--- src/rtl/incdec_step_arbiter.sv ---
// ---------------------------------------------------------------------------
// IncDecStepArbiter: incdec_step_arbiter
//
// Sequences one shared increment/decrement datapath between two requesters.
// A granted requester's start value is stepped by +1 or -1 once per clock for
// N clocks. The final value is then returned with a flag that says whether any
// step overflowed.
//
// Ports:
//   clk                  rising-edge system clock
//   rst_n                asynchronous active-low reset
//   req0/op0/a0/n0       requester 0: request, direction (0=inc, 1=dec),
//                        start value, step count
//   req1/op1/a1/n1       requester 1, same meaning
//   gnt0/gnt1            one-cycle grant pulses (operands latched)
//   done0/done1          one-cycle completion pulses
//   result               final value, valid with doneX, held until next done
//   wrap                 carry/borrow (or saturation) seen on some step
//   busy                 high whenever the sequencer is not idle
//
// Build option:
//   SATURATE_EN          when defined, steps saturate at 0 / 2^WIDTH-1 and
//                        wrap reports that saturation was hit; otherwise
//                        arithmetic is modulo 2^WIDTH.
// ---------------------------------------------------------------------------
module incdec_step_arbiter #(
    parameter int WIDTH = 4,
    parameter int CNT_W = 4
) (
    input  logic             clk,
    input  logic             rst_n,
    input  logic             req0,
    input  logic             op0,
    input  logic [WIDTH-1:0] a0,
    input  logic [CNT_W-1:0] n0,
    input  logic             req1,
    input  logic             op1,
    input  logic [WIDTH-1:0] a1,
    input  logic [CNT_W-1:0] n1,
    output logic             gnt0,
    output logic             gnt1,
    output logic             done0,
    output logic             done1,
    output logic [WIDTH-1:0] result,
    output logic             wrap,
    output logic             busy
);

    typedef enum logic [1:0] {
        IDLE,
        STEP,
        DONE
    } state_t;

    state_t           state_q;
    logic [WIDTH-1:0] acc_q;
    logic [CNT_W-1:0] rem_q;
    logic             op_q;
    logic             owner_q;
    logic             prio_q;
    logic             wrapAcc_q;

    logic [WIDTH-1:0] acc_d;
    logic             stepHit;
    logic             pick0;
    logic             pick1;
    logic             selOp;
    logic [WIDTH-1:0] selA;
    logic [CNT_W-1:0] selN;

    // One datapath step on the accumulator. stepHit flags the boundary case:
    // carry/borrow out in modulo mode, or an attempt to pass a limit when
    // saturating.
    always_comb begin
        acc_d   = acc_q;
        stepHit = 1'b0;
`ifdef SATURATE_EN
        if (!op_q) begin
            if (acc_q == {WIDTH{1'b1}}) begin
                stepHit = 1'b1;
            end else begin
                acc_d = acc_q + WIDTH'(1);
            end
        end else begin
            if (acc_q == '0) begin
                stepHit = 1'b1;
            end else begin
                acc_d = acc_q - WIDTH'(1);
            end
        end
`else
        if (!op_q) begin
            {stepHit, acc_d} = {1'b0, acc_q} + (WIDTH+1)'(1);
        end else begin
            {stepHit, acc_d} = {1'b0, acc_q} - (WIDTH+1)'(1);
        end
`endif
    end

    // Round-robin pick: prio_q == 0 lets requester 0 win a tie, prio_q == 1
    // lets requester 1 win. A lone requester always wins.
    always_comb begin
        pick0 = req0 && (!req1 || !prio_q);
        pick1 = req1 && (!req0 ||  prio_q);
        selOp = pick1 ? op1 : op0;
        selA  = pick1 ? a1  : a0;
        selN  = pick1 ? n1  : n0;
    end

    // Sequencer FSM. All outputs are registered here. Pulses default low each
    // cycle. done is raised on the edge that enters DONE, so it lines up with
    // the DONE state. With a zero step count that edge is the grant edge.
    always_ff @(posedge clk or negedge rst_n) begin
        if (!rst_n) begin
            state_q   <= IDLE;
            acc_q     <= '0;
            rem_q     <= '0;
            op_q      <= 1'b0;
            owner_q   <= 1'b0;
            prio_q    <= 1'b0;
            wrapAcc_q <= 1'b0;
            gnt0      <= 1'b0;
            gnt1      <= 1'b0;
            done0     <= 1'b0;
            done1     <= 1'b0;
            result    <= '0;
            wrap      <= 1'b0;
        end else begin
            gnt0  <= 1'b0;
            gnt1  <= 1'b0;
            done0 <= 1'b0;
            done1 <= 1'b0;
            case (state_q)
                IDLE: begin
                    if (pick0 || pick1) begin
                        gnt0      <= pick0;
                        gnt1      <= pick1;
                        owner_q   <= pick1;
                        prio_q    <= pick0;
                        op_q      <= selOp;
                        acc_q     <= selA;
                        rem_q     <= selN;
                        wrapAcc_q <= 1'b0;
                        wrap      <= 1'b0;
                        if (selN == '0) begin
                            state_q <= DONE;
                            done0   <= pick0;
                            done1   <= pick1;
                            result  <= selA;
                        end else begin
                            state_q <= STEP;
                        end
                    end
                end
                STEP: begin
                    acc_q     <= acc_d;
                    rem_q     <= rem_q - CNT_W'(1);
                    wrapAcc_q <= wrapAcc_q | stepHit;
                    if (rem_q == CNT_W'(1)) begin
                        state_q <= DONE;
                        done0   <= !owner_q;
                        done1   <= owner_q;
                        result  <= acc_d;
                        wrap    <= wrapAcc_q | stepHit;
                    end
                end
                DONE: begin
                    state_q <= IDLE;
                end
                default: begin
                    state_q <= IDLE;
                end
            endcase
        end
    end

    assign busy = (state_q != IDLE);

endmodule

--- config.mk ---
export PLATFORM = ihp-sg13g2
export DESIGN_NAME = incdec_step_arbiter
export DESIGN_NICKNAME = d
export VERILOG_FILES = /design/src/rtl/incdec_step_arbiter.sv
export SDC_FILE = /design/constraint.sdc
export NUM_CORES = 1
export LEC_CHECK = 0
export BUFFER_PORTS_ARGS = -buffer_cell sg13g2_buf_2
export CAP_MARGIN = 20
export CORE_ASPECT_RATIO = 1.1
export CORE_MARGIN = 24
export CORE_UTILIZATION = 53
export DETAILED_ROUTE_END_ITERATION = 6
export PLACE_DENSITY = 0.9
export SYNTH_ARGS = -nofsm -noshare
export SYNTH_HDL_FRONTEND = slang
export SYNTH_SLANG_ARGS = --single-unit
--- constraint.sdc ---
create_clock -name clk -period 1.35 [get_ports clk]
set_input_delay 0.2025 -clock clk [delete_from_list [all_inputs] [get_ports clk]]
set_output_delay 0.2025 -clock clk [all_outputs]
set_load 0.02 [all_outputs]
--- ihp-sg13g2_excerpts/config.mk ---
# From ihp-sg13g2/config.mk (excerpt)
# A value set with ?= is a default, which the design's own settings replace.
export DONT_USE_CELLS += \
sg13g2_lgcp_1 \
sg13g2_sighold \
sg13g2_slgcp_1 \
sg13g2_dfrbp_2
export IO_PLACER_V ?= Metal2
export IO_PLACER_H ?= Metal3
export CORE_MARGIN ?= 17.5
export PLACE_DENSITY ?= 0.65
export MIN_ROUTING_LAYER    ?= Metal2
export MAX_ROUTING_LAYER    ?= Metal5
--- ihp-sg13g2_excerpts/tech.lef ---
# From ihp-sg13g2/lef/sg13g2_tech.lef (excerpt)
LAYER Metal2
  TYPE ROUTING ;
  DIRECTION VERTICAL ;
  PITCH 0.48 ;
  WIDTH 0.20 ;
END Metal2
LAYER Metal3
  TYPE ROUTING ;
  DIRECTION HORIZONTAL ;
  PITCH 0.42 ;
  WIDTH 0.20 ;
END Metal3
LAYER Metal4
  TYPE ROUTING ;
  DIRECTION VERTICAL ;
  PITCH 0.48 ;
  WIDTH 0.20 ;
END Metal4
LAYER Metal5
  TYPE ROUTING ;
  DIRECTION HORIZONTAL ;
  PITCH 0.42 ;
  WIDTH 0.20 ;
END Metal5
# From ihp-sg13g2/lef/sg13g2_stdcell.lef (excerpt)
SITE CoreSite
  CLASS CORE ;
  SIZE 0.48 BY 3.78 ;
END CoreSite
--- ihp-sg13g2_excerpts/setRC.tcl ---
# From ihp-sg13g2/setRC.tcl (excerpt)
# Resistance in kohm and capacitance in pF, per um of wire. Final timing uses extracted values instead.
set_layer_rc -layer Metal2 -resistance 2.53519E-03 -capacitance 1.69121E-04
set_layer_rc -layer Metal3 -resistance 1.54329E-03 -capacitance 1.82832E-04
set_layer_rc -layer Metal4 -resistance 6.31424E-04 -capacitance 1.66454E-04
set_layer_rc -layer Metal5 -resistance 6.84051E-04 -capacitance 8.57431E-05
set_wire_rc -signal -resistance 2.07259E-03 -capacitance 1.73072E-04
set_wire_rc -clock -resistance 2.48603E-03 -capacitance 1.44812E-04
--- ihp-sg13g2_excerpts/cells.lib ---
/* An excerpt, not the whole library; the values are those that the flow read. It holds, for a
   selection of cell families, the type with the most total area after synthesis (run 1). Some cells
   of the worst setup path after layout (run 1) are included. Delay tables are given for some arcs
   of that path. Other cells, attributes and tables are omitted. */
/* ihp-sg13g2/lib/sg13g2_stdcell_typ_1p20V_25C.lib */
library (sg13g2_stdcell_typ_1p20V_25C) {
  delay_model : table_lookup;
  capacitive_load_unit (1,pf);
  leakage_power_unit : "1pW";
  time_unit : "1ns";
  voltage_unit : "1V";
  nom_temperature : 25;
  nom_voltage : 1.2;
  operating_conditions (sg13g2_stdcell_typ_1p20V_25C) {
    process : 1;
    temperature : 25;
    voltage : 1.2;
  }
  lu_table_template (TIMING_DELAY_7x7ds1) {
    variable_1 : input_net_transition;
    variable_2 : total_output_net_capacitance;
  }
  cell (sg13g2_a21oi_1) {
    area : 9.072;
    cell_leakage_power : 114.477;
    pin (Y) {
      direction : "output";
      function : "!((A1*A2)+B1)";
      timing () {
        related_pin : "A2";
        timing_sense : negative_unate;
        timing_type : combinational;
        cell_fall (TIMING_DELAY_7x7ds1) {
          index_1 ("0.0186, 0.0966, 0.174, 0.3294, 0.6408, 1.263, 2.5074");
          index_2 ("0.001, 0.0234, 0.039, 0.0648, 0.108, 0.18, 0.3");
          values ( \
            "0.0437264, 0.138243, 0.202253, 0.307777, 0.484323, 0.777835, 1.26719", \
            "0.0725252, 0.175583, 0.240124, 0.345771, 0.522307, 0.816419, 1.30523", \
            "0.0914559, 0.207923, 0.275062, 0.381905, 0.558629, 0.85247, 1.34211", \
            "0.117786, 0.261257, 0.336195, 0.449849, 0.629933, 0.924408, 1.41415", \
            "0.153592, 0.344823, 0.436272, 0.566693, 0.762833, 1.06775, 1.55973", \
            "0.200996, 0.46861, 0.587389, 0.752247, 0.983912, 1.32493, 1.84301", \
            "0.265774, 0.637842, 0.805929, 1.027, 1.32473, 1.73945, 2.33171" \
          );
        }
      }
    }
    pin (A1) {
      direction : "input";
      capacitance : 0.00301392;
    }
    pin (A2) {
      direction : "input";
      capacitance : 0.00304949;
    }
    pin (B1) {
      direction : "input";
      capacitance : 0.00287829;
    }
  }
  cell (sg13g2_dfrbpq_1) {
    area : 48.9888;
    cell_leakage_power : 510.516;
    pin (Q) {
      direction : "output";
      function : "IQ";
      timing () {
        related_pin : "CLK";
        timing_sense : non_unate;
        timing_type : rising_edge;
        cell_fall (TIMING_DELAY_7x7ds1) {
          index_1 ("0.0186, 0.0966, 0.174, 0.3294, 0.6408, 1.263, 2.5074");
          index_2 ("0.001, 0.0234, 0.039, 0.0648, 0.108, 0.18, 0.3");
          values ( \
            "0.154285, 0.209118, 0.243731, 0.300859, 0.396453, 0.555453, 0.820278", \
            "0.191894, 0.246853, 0.281603, 0.338701, 0.434144, 0.593605, 0.857955", \
            "0.217177, 0.272107, 0.306819, 0.363899, 0.459339, 0.618299, 0.883161", \
            "0.253708, 0.308658, 0.343414, 0.400468, 0.495945, 0.654813, 0.919667", \
            "0.304544, 0.359502, 0.394272, 0.451322, 0.546755, 0.705678, 0.97054", \
            "0.373717, 0.428682, 0.463415, 0.520528, 0.615938, 0.774976, 1.03977", \
            "0.460282, 0.51517, 0.549932, 0.607023, 0.702482, 0.861511, 1.12629" \
          );
        }
      }
    }
    pin (CLK) {
      direction : "input";
      capacitance : 0.00276968;
    }
    pin (D) {
      direction : "input";
      capacitance : 0.00141962;
    }
    pin (RESET_B) {
      direction : "input";
      capacitance : 0.00508666;
    }
    ff (IQ,IQN) {
      clear : "RESET_B'";
      clocked_on : "CLK";
      next_state : "D";
    }
  }
  cell (sg13g2_mux2_1) {
    area : 18.144;
    cell_leakage_power : 246.339;
    pin (X) {
      direction : "output";
      function : "(!S*A0)+(S*A1)";
    }
    pin (A0) {
      direction : "input";
      capacitance : 0.00278055;
    }
    pin (A1) {
      direction : "input";
      capacitance : 0.00288461;
    }
    pin (S) {
      direction : "input";
      capacitance : 0.00505031;
    }
  }
  cell (sg13g2_nor2_1) {
    area : 7.2576;
    cell_leakage_power : 82.9235;
    pin (Y) {
      direction : "output";
      function : "!(A+B)";
    }
    pin (A) {
      direction : "input";
      capacitance : 0.00304068;
    }
    pin (B) {
      direction : "input";
      capacitance : 0.00291906;
    }
  }
  cell (sg13g2_o21ai_1) {
    area : 9.072;
    cell_leakage_power : 126.64;
    pin (Y) {
      direction : "output";
      function : "!((A1+A2)*B1)";
      timing () {
        related_pin : "A1";
        timing_sense : negative_unate;
        timing_type : combinational;
        cell_rise (TIMING_DELAY_7x7ds1) {
          index_1 ("0.0186, 0.0966, 0.174, 0.3294, 0.6408, 1.263, 2.5074");
          index_2 ("0.001, 0.0234, 0.039, 0.0648, 0.108, 0.18, 0.3");
          values ( \
            "0.0668415, 0.223627, 0.330984, 0.508018, 0.804765, 1.29807, 2.12143", \
            "0.0953483, 0.256032, 0.363672, 0.540956, 0.837477, 1.33134, 2.15476", \
            "0.113884, 0.283765, 0.391799, 0.569293, 0.86581, 1.36012, 2.18272", \
            "0.14018, 0.334521, 0.447091, 0.626565, 0.923634, 1.41808, 2.24234", \
            "0.177062, 0.419033, 0.545726, 0.737104, 1.04045, 1.5361, 2.35958", \
            "0.230108, 0.545586, 0.69841, 0.92049, 1.25197, 1.76604, 2.59242", \
            "0.311662, 0.729801, 0.929623, 1.20332, 1.59581, 2.17108, 3.04503" \
          );
        }
      }
    }
    pin (A1) {
      direction : "input";
      capacitance : 0.00337155;
    }
    pin (A2) {
      direction : "input";
      capacitance : 0.0033406;
    }
    pin (B1) {
      direction : "input";
      capacitance : 0.00320963;
    }
  }
}
# Use of the excerpt's cells after synthesis (run 1)
[synth_cell_usage] cell_type="dfrbpq_1" count=23 total_area_um2=1126.7
[synth_cell_usage] cell_type="mux2_1" count=22 total_area_um2=399.2
[synth_cell_usage] cell_type="o21ai_1" count=15 total_area_um2=136.1
[synth_cell_usage] cell_type="nor2_1" count=10 total_area_um2=72.6
[synth_cell_usage] cell_type="a21oi_1" count=6 total_area_um2=54.4
[synth_cell_usage] cell_type="other types (20)" count=45 total_area_um2=453.5
[synth_cell_usage] cell_type="all cells" count=121 total_area_um2=2242.5

# Worst setup path after layout (run 1), arc by arc
# With extracted wires. A load is pins plus wire; the timer also models wire resistance, so a delay can differ from the table's value at that load.
[layout_launch] path_type="register -> register" launch_clk_at_ns=0.2037
[layout_path_arcs] cell_type="dfrbpq_1" arc="CLK -> Q" edges="rise -> fall" wire_delay_in_ns=0.0000 input_transition_ns=0.0665 fanout=3 output_load_pF=0.0153 cell_delay_ns=0.2124
[layout_path_arcs] cell_type="o21ai_1" arc="A1 -> Y" edges="fall -> rise" wire_delay_in_ns=0.0001 input_transition_ns=0.0551 fanout=2 output_load_pF=0.0100 cell_delay_ns=0.1439
[layout_path_arcs] cell_type="buf_1" arc="A -> X" edges="rise -> rise" wire_delay_in_ns=0.0001 input_transition_ns=0.1307 fanout=6 output_load_pF=0.0458 cell_delay_ns=0.2207
[layout_path_arcs] cell_type="buf_1" arc="A -> X" edges="rise -> rise" wire_delay_in_ns=0.0001 input_transition_ns=0.1915 fanout=5 output_load_pF=0.0319 cell_delay_ns=0.1979
[layout_path_arcs] cell_type="mux2_1" arc="S -> X" edges="rise -> fall" wire_delay_in_ns=0.0002 input_transition_ns=0.1362 fanout=1 output_load_pF=0.0038 cell_delay_ns=0.1912
[layout_path_arcs] cell_type="o21ai_1" arc="A2 -> Y" edges="fall -> rise" wire_delay_in_ns=0.0000 input_transition_ns=0.0370 fanout=1 output_load_pF=0.0047 cell_delay_ns=0.0920
[layout_path_arcs] cell_type="a21oi_1" arc="A2 -> Y" edges="rise -> fall" wire_delay_in_ns=0.0000 input_transition_ns=0.0866 fanout=1 output_load_pF=0.0019 cell_delay_ns=0.0728
[layout_path_end] arrival_time_ns=1.3353 t_required_ns=1.4454 setup_slack_ns=0.1102

==> metrics.cfg, run 1 <==
[route]
vias = 972
final_antenna_net_count = 0
vias_per_cell = 5.96
first_pass_iters = 4
wl_per_cell_um = 26.6
drc = 0
wl_mm = 4.34
drt_iter0_markers = 107

[setup_path]
start_kind = register
cp-startpoint = prio_q
end_kind = register
setup.worst_path.class = reg2reg
cpPeakStageDelay_ps = 220
crit_chain = o21ai_1 > buf_1 > buf_1 > mux2_1 > o21ai_1 > a21oi_1
cp_slowest_cell = buf_1
path_delay_family = buffers and inverters
cp_max_fo = 6
worst_ep_required_time_ps = 1450
crit_buf_inv = 2
arrival_ps = 1340
timing.rr.start = prio_q

[global_routing]
antenna_found_initial = 0
grt_use_total = 0.0494
grt_pass1_wl_mm = 6.83
grt_max_degree = 9
gr-total-overflow = 0
grt_pass1_vias = 1049

[timing]
finalCritPeriodShare = 0.918
hold_violations = 0
setup_slack_ps = 110
relSlewSlack = 0.843
fin_crit_ps = 1240
drv_fanout = 0
whs_ps = 192
skew_ps = 5.64
finalSetupViolations = 0
rsz0062_at_grt = no
drv_slew = 0
fmax_mhz = 807
setup_tns_ps = 0
tightestPinTransition_ps = 394

[logic_synthesis]
syn_avg_cell_area_um2 = 18.5
synthesis.area_um2 = 2240
syn_inst = 121
synth-seq-cells = 23
synth_warnings = 1
synth.distinct_cells = 25
seq_area_frac_synth = 0.502
syn_nets = 143

[pwr]
ir_worst_vdd_mv = 6.31
seqPwrFrac = 0.540
p_switching_uw = 817
p_int_uw = 1970
power_frac_comb = 0.383
leakage_uw = 0.102
clockPowerShare = 0.077
switching_share = 0.293
power.density_nw_per_um2 = 1080

[cts]
cts.clk_slew.worst_paths_ps = 70
ctsResizeCount = 0
cts_root_buf = buf_2
htree_levels = 2
hold_buffers = 0
cts_sinks = 23
cts.path.max_buffers = 2
tritoncts = done
numCtsBuffers = 5
insertion_delay_ps = 200
cts_setup_buffers = 0

[floorplan]
die_h_um = 116
die_w_um = 110
start_util = 0.564
dieArea_um2 = 12800
core.rowCount = 17
io_pins = 32
core_um2 = 3980
taps = 0

[placement]
hpwl_mm = 3.58
place_ws_ps = 34.1
globalplace.congestion = 0.523
port_buffers = 31
placed_cells = 157

[cells_and_area]
diodes = 0
drive_gt1_frac = 0.245
area_growth_pct = 15.2
fin_nets = 186
final_cells = 163

[min_path]
hold_class = in2async

[status]
outcome = completed

[job]
maxCapViolCount = 0

flip-flops by register name, summed over array words and instances (netlist names), 2 cells and up:
register  flops
rem_q         4
acc_q         4
state_q       2
result        4
final timing paths:
check                             end  slack [ps]  cells after the start
max                          rem_q[3]         110                      6
min                        state_q[1]         190                      1
max reg2reg                  rem_q[3]         110                      6
min reg2reg                      wrap         300                      2
max in group asynchronous        wrap         870                      2
min in group clk                 gnt0         190                      3
synthesized netlist by cell type:
| master | n | area [um2] |
|---|---|---|
| dfrbpq_1 | 23 | 1130 |
| mux2_1 | 22 | 399 |
| o21ai_1 | 15 | 136 |
| nor2_1 | 10 | 72.6 |
| a21oi_1 | 6 | 54.4 |
| nand2_1 | 6 | 43.5 |
| inv_1 | 5 | 27.2 |
| and2_1 | 4 | 36.3 |
| nor2b_1 | 4 | 36.3 |
| nor3_1 | 3 | 27.2 |
| nor4_1 | 3 | 32.7 |
| or2_1 | 3 | 27.2 |
| a22oi_1 | 2 | 21.7 |
| buf_2 | 2 | 18.1 |
| nand2b_1 | 2 | 18.1 |
| xnor2_1 | 2 | 29.0 |
| a21o_1 | 1 | 12.7 |
| buf_4 | 1 | 14.5 |
| buf_8 | 1 | 23.6 |
| inv_4 | 1 | 10.9 |
| mux2_2 | 1 | 20.0 |
| nand2b_2 | 1 | 14.5 |
| nand3_1 | 1 | 9.07 |
| nor3_2 | 1 | 16.3 |
| xor2_1 | 1 | 14.5 |
stage by stage:
step | utilization | cell area (um2) | power [uW]
CTS | 0.649 | 2580 | 2800
floorplan | - | 2240 | 2320
global placement | 0.637 | 2530 | 2520
detailed placement | 0.637 | 2530 | 2590
finish | 0.649 | 2580 | 2790
global route | 0.649 | 2580 | 2970
cell families (layout without fill, tap and decap cells):
| group | after synthesis | in the layout | synth area share |
|---|---|---|---|
| mux | 23 | 23 | 0.187 |
| compound gates | 24 | 24 | 0.100 |
| xor+xnor | 3 | 3 | 0.0194 |
| simple gates | 38 | 38 | 0.149 |
| buf+inv | 10 | 52 | 0.0421 |
| flops | 23 | 23 | 0.502 |
power groups by stage:
stage,Clock (uW),Sequential (uW),Combinational [uW]
after CTS,219,1510,1070
final,215,1500,1070
after floorplan,0,1530,793
after global routing,246,1530,1190
after detailed placement,0,1520,1070
after global placement,0,1500,1020
layer usage:
metal,GRT usage,vias to the layer above,routed length [um]
Metal5,0,-,0
Metal4,0,0,52
Metal3,0.0731,13,1770
Metal2,0.131,438,2520
Metal1,-,521,-
placed cells by master (no fill, tap or decap), drive strengths merged:
cell type / instances
o21ai: 15
a21oi: 6
nand2b: 3
nor3: 4
or2: 3
mux2: 23
nor4: 3
xnor2: 2
buf: 45
a22oi: 2
nor2b: 4
dfrbpq: 23
xor2: 1
and2: 4
nor2: 10
nand2: 6
inv: 7
a21o: 1
nand3: 1
area by class of cell:
class,instances,area (um2)
Multi-Input combinational cell,88,1020
Clock buffer,5,45.4
Inverter,6,38.1
Clock inverter,1,5.44
Sequential cell,23,1130
Fill cell,203,1400
Timing Repair Buffer,40,347
No activity file was read; power rests on OpenSTA's default activity.
==> run 2, diff against run 1 <==
--- a/config.mk
+++ b/config.mk
@@ -7,11 +7,10 @@
 export LEC_CHECK = 0
 export BUFFER_PORTS_ARGS = -buffer_cell sg13g2_buf_2
 export CAP_MARGIN = 20
-export CORE_ASPECT_RATIO = 1.1
 export CORE_MARGIN = 24
-export CORE_UTILIZATION = 53
+export CORE_UTILIZATION = 58
 export DETAILED_ROUTE_END_ITERATION = 6
-export PLACE_DENSITY = 0.9
+export PLACE_DENSITY = 0.86
 export SYNTH_ARGS = -nofsm -noshare
 export SYNTH_HDL_FRONTEND = slang
 export SYNTH_SLANG_ARGS = --single-unit
==> constraint.sdc (replaced) <==
create_clock -name clk -period 1.6 [get_ports clk]
set_input_delay 0.24 -clock clk [delete_from_list [all_inputs] [get_ports clk]]
set_output_delay 0.24 -clock clk [all_outputs]
set_load 0.02 [all_outputs]
==> run 2 against run 1 <==
  * Combinational power decreased by 15%
  * Maximum frequency increased by 1.2%
  * Clock power decreased by 15%
  * Critical endpoint unchanged
==> metrics.cfg, run 2 (same netlist as run 1, synthesis figures left out) <==
[status]
outcome = completed

[global_routing]
grt_max_degree = 9
grt_pass1_vias = 1071
antenna_found_initial = 0
metal2_usage = 0.146
grt_use_total = 0.0530
busiest_layer = Metal2
grt_pass1_wl_mm = 7.03
use_metal3 = 0.0748
gr-total-overflow = 0
use_metal4 = 0

[setup_path]
worst_ep_required_time_ps = 1670
setup.worst_path.class = reg2reg
cp_max_fo = 6
start_kind = register
r2r_slack_ps = 370
crit_chain = o21ai_1 > buf_1 > buf_1 > mux2_1 > o21ai_1 > a21oi_1
cpPeakStageDelay_ps = 210
end_kind = register
arrival_ps = 1290
cp_slowest_cell = buf_1

[floorplan]
die_h_um = 110
io_pins = 32
core_um2 = 3510
start_util = 0.639
taps = 0
die_w_um = 110
core.rowCount = 15
dieArea_um2 = 12100

[timing]
relSlewSlack = 0.844
fmax_mhz = 816
drv_slew = 0
finalCritPeriodShare = 0.766
drv_fanout = 0
setup_tns_ps = 0
finalSetupViolations = 0
rsz0062_at_grt = no
skew_ps = 6.82
hold_violations = 0
fin_crit_ps = 1230
tightestPinTransition_ps = 392

[cells_and_area]
fill_cells = 151
fin_nets = 184
final_common_cell = buf_2
drive_gt1_frac = 0.248
reg_top3 = acc_q x4, rem_q x4, result x4
final_core_util = 0.732
diodes = 0
mostFrequentLayoutCells = buf_2, dfrbpq_1, mux2_1
area_growth_pct = 14.6

[pwr]
leakage_uw = 0.0757
power.density_nw_per_um2 = 916
ir_worst_vdd_mv = 6.11

[cts]
cts_setup_buffers = 0
htree_levels = 2
insertion_delay_ps = 200
cts_root_buf = buf_2
cts_sinks = 23
tritoncts = done
numCtsBuffers = 5
cts.clk_slew.worst_paths_ps = 70
cts.path.max_buffers = 2
ctsResizeCount = 0
hold_buffers = 0

[job]
maxCapViolCount = 0

[route]
wl_per_cell_um = 27.1
final_antenna_net_count = 0
wl_mm = 4.36
first_pass_iters = 4
vias = 984
drt_iter0_markers = 50
vias_per_cell = 6.11
drc = 0

[placement]
hpwl_mm = 3.57
globalplace.congestion = 0.534
port_buffers = 31

[min_path]
hold_class = in2reg

==> run 2: changes by cell type in the layout (fill, tap and decap cells not counted) <==
cell   delta
buf_1     -2
==> run 2: final cells by class <==
type | instances | area [um2] | area share
Timing Repair Buffer | 38 | 332 | 0.129
Multi-Input combinational cell | 88 | 1020 | 0.398
Sequential cell | 23 | 1130 | 0.439
Clock buffer | 5 | 45.4 | 0.0177
Clock inverter | 1 | 5.44 | 0.00212
Inverter | 6 | 38.1 | 0.0148
==> run 2: where the power goes <==
part           internal, uW  switching, uW
clock                  64.4            117
combinational           452            455
sequential             1140            125
total                  1660            697
==> run 2: stage by stage <==
stage          setup WS, ps  cell area [um2]  instances  hold WS [ps]  power, uW
2_1_floorplan           460             2240        121           258       1960
3_3_place_gp            285             2520        155           273       2140
3_5_place_dp            238             2520        155           278       2190
4_1_cts                 369             2570        161           244       2360
5_1_grt                 260             2570        161           238       2500
6_report                375             2570        161           252       2350
==> run 2: path summary, 6_finish.rpt <==
kind                       startpoint        to  cells past startpoint
setup / recovery               prio_q  rem_q[3]                      6
hold / removal                   req0      gnt0                      3
setup reg to reg               prio_q  rem_q[3]                      6
hold reg to reg               owner_q     done0                      1
max in group asynchronous       rst_n      op_q                      2
min in group asynchronous       rst_n  acc_q[0]                      2
==> run 2: critical path: cells and delay by family, from the launching register on <==
family	cells	cell delay [ps]
buffers and inverters	2	390
multiplexers	1	200
flip-flops	1	200
AO/OA/AOI/OAI	3	310
==> run 2: per-layer routing <==
layer / up-vias / wire (um)
Metal1: 516 / -
Metal2: 449 / 2520
Metal3: 19 / 1750
Metal4: 0 / 87
Metal5: - / 0
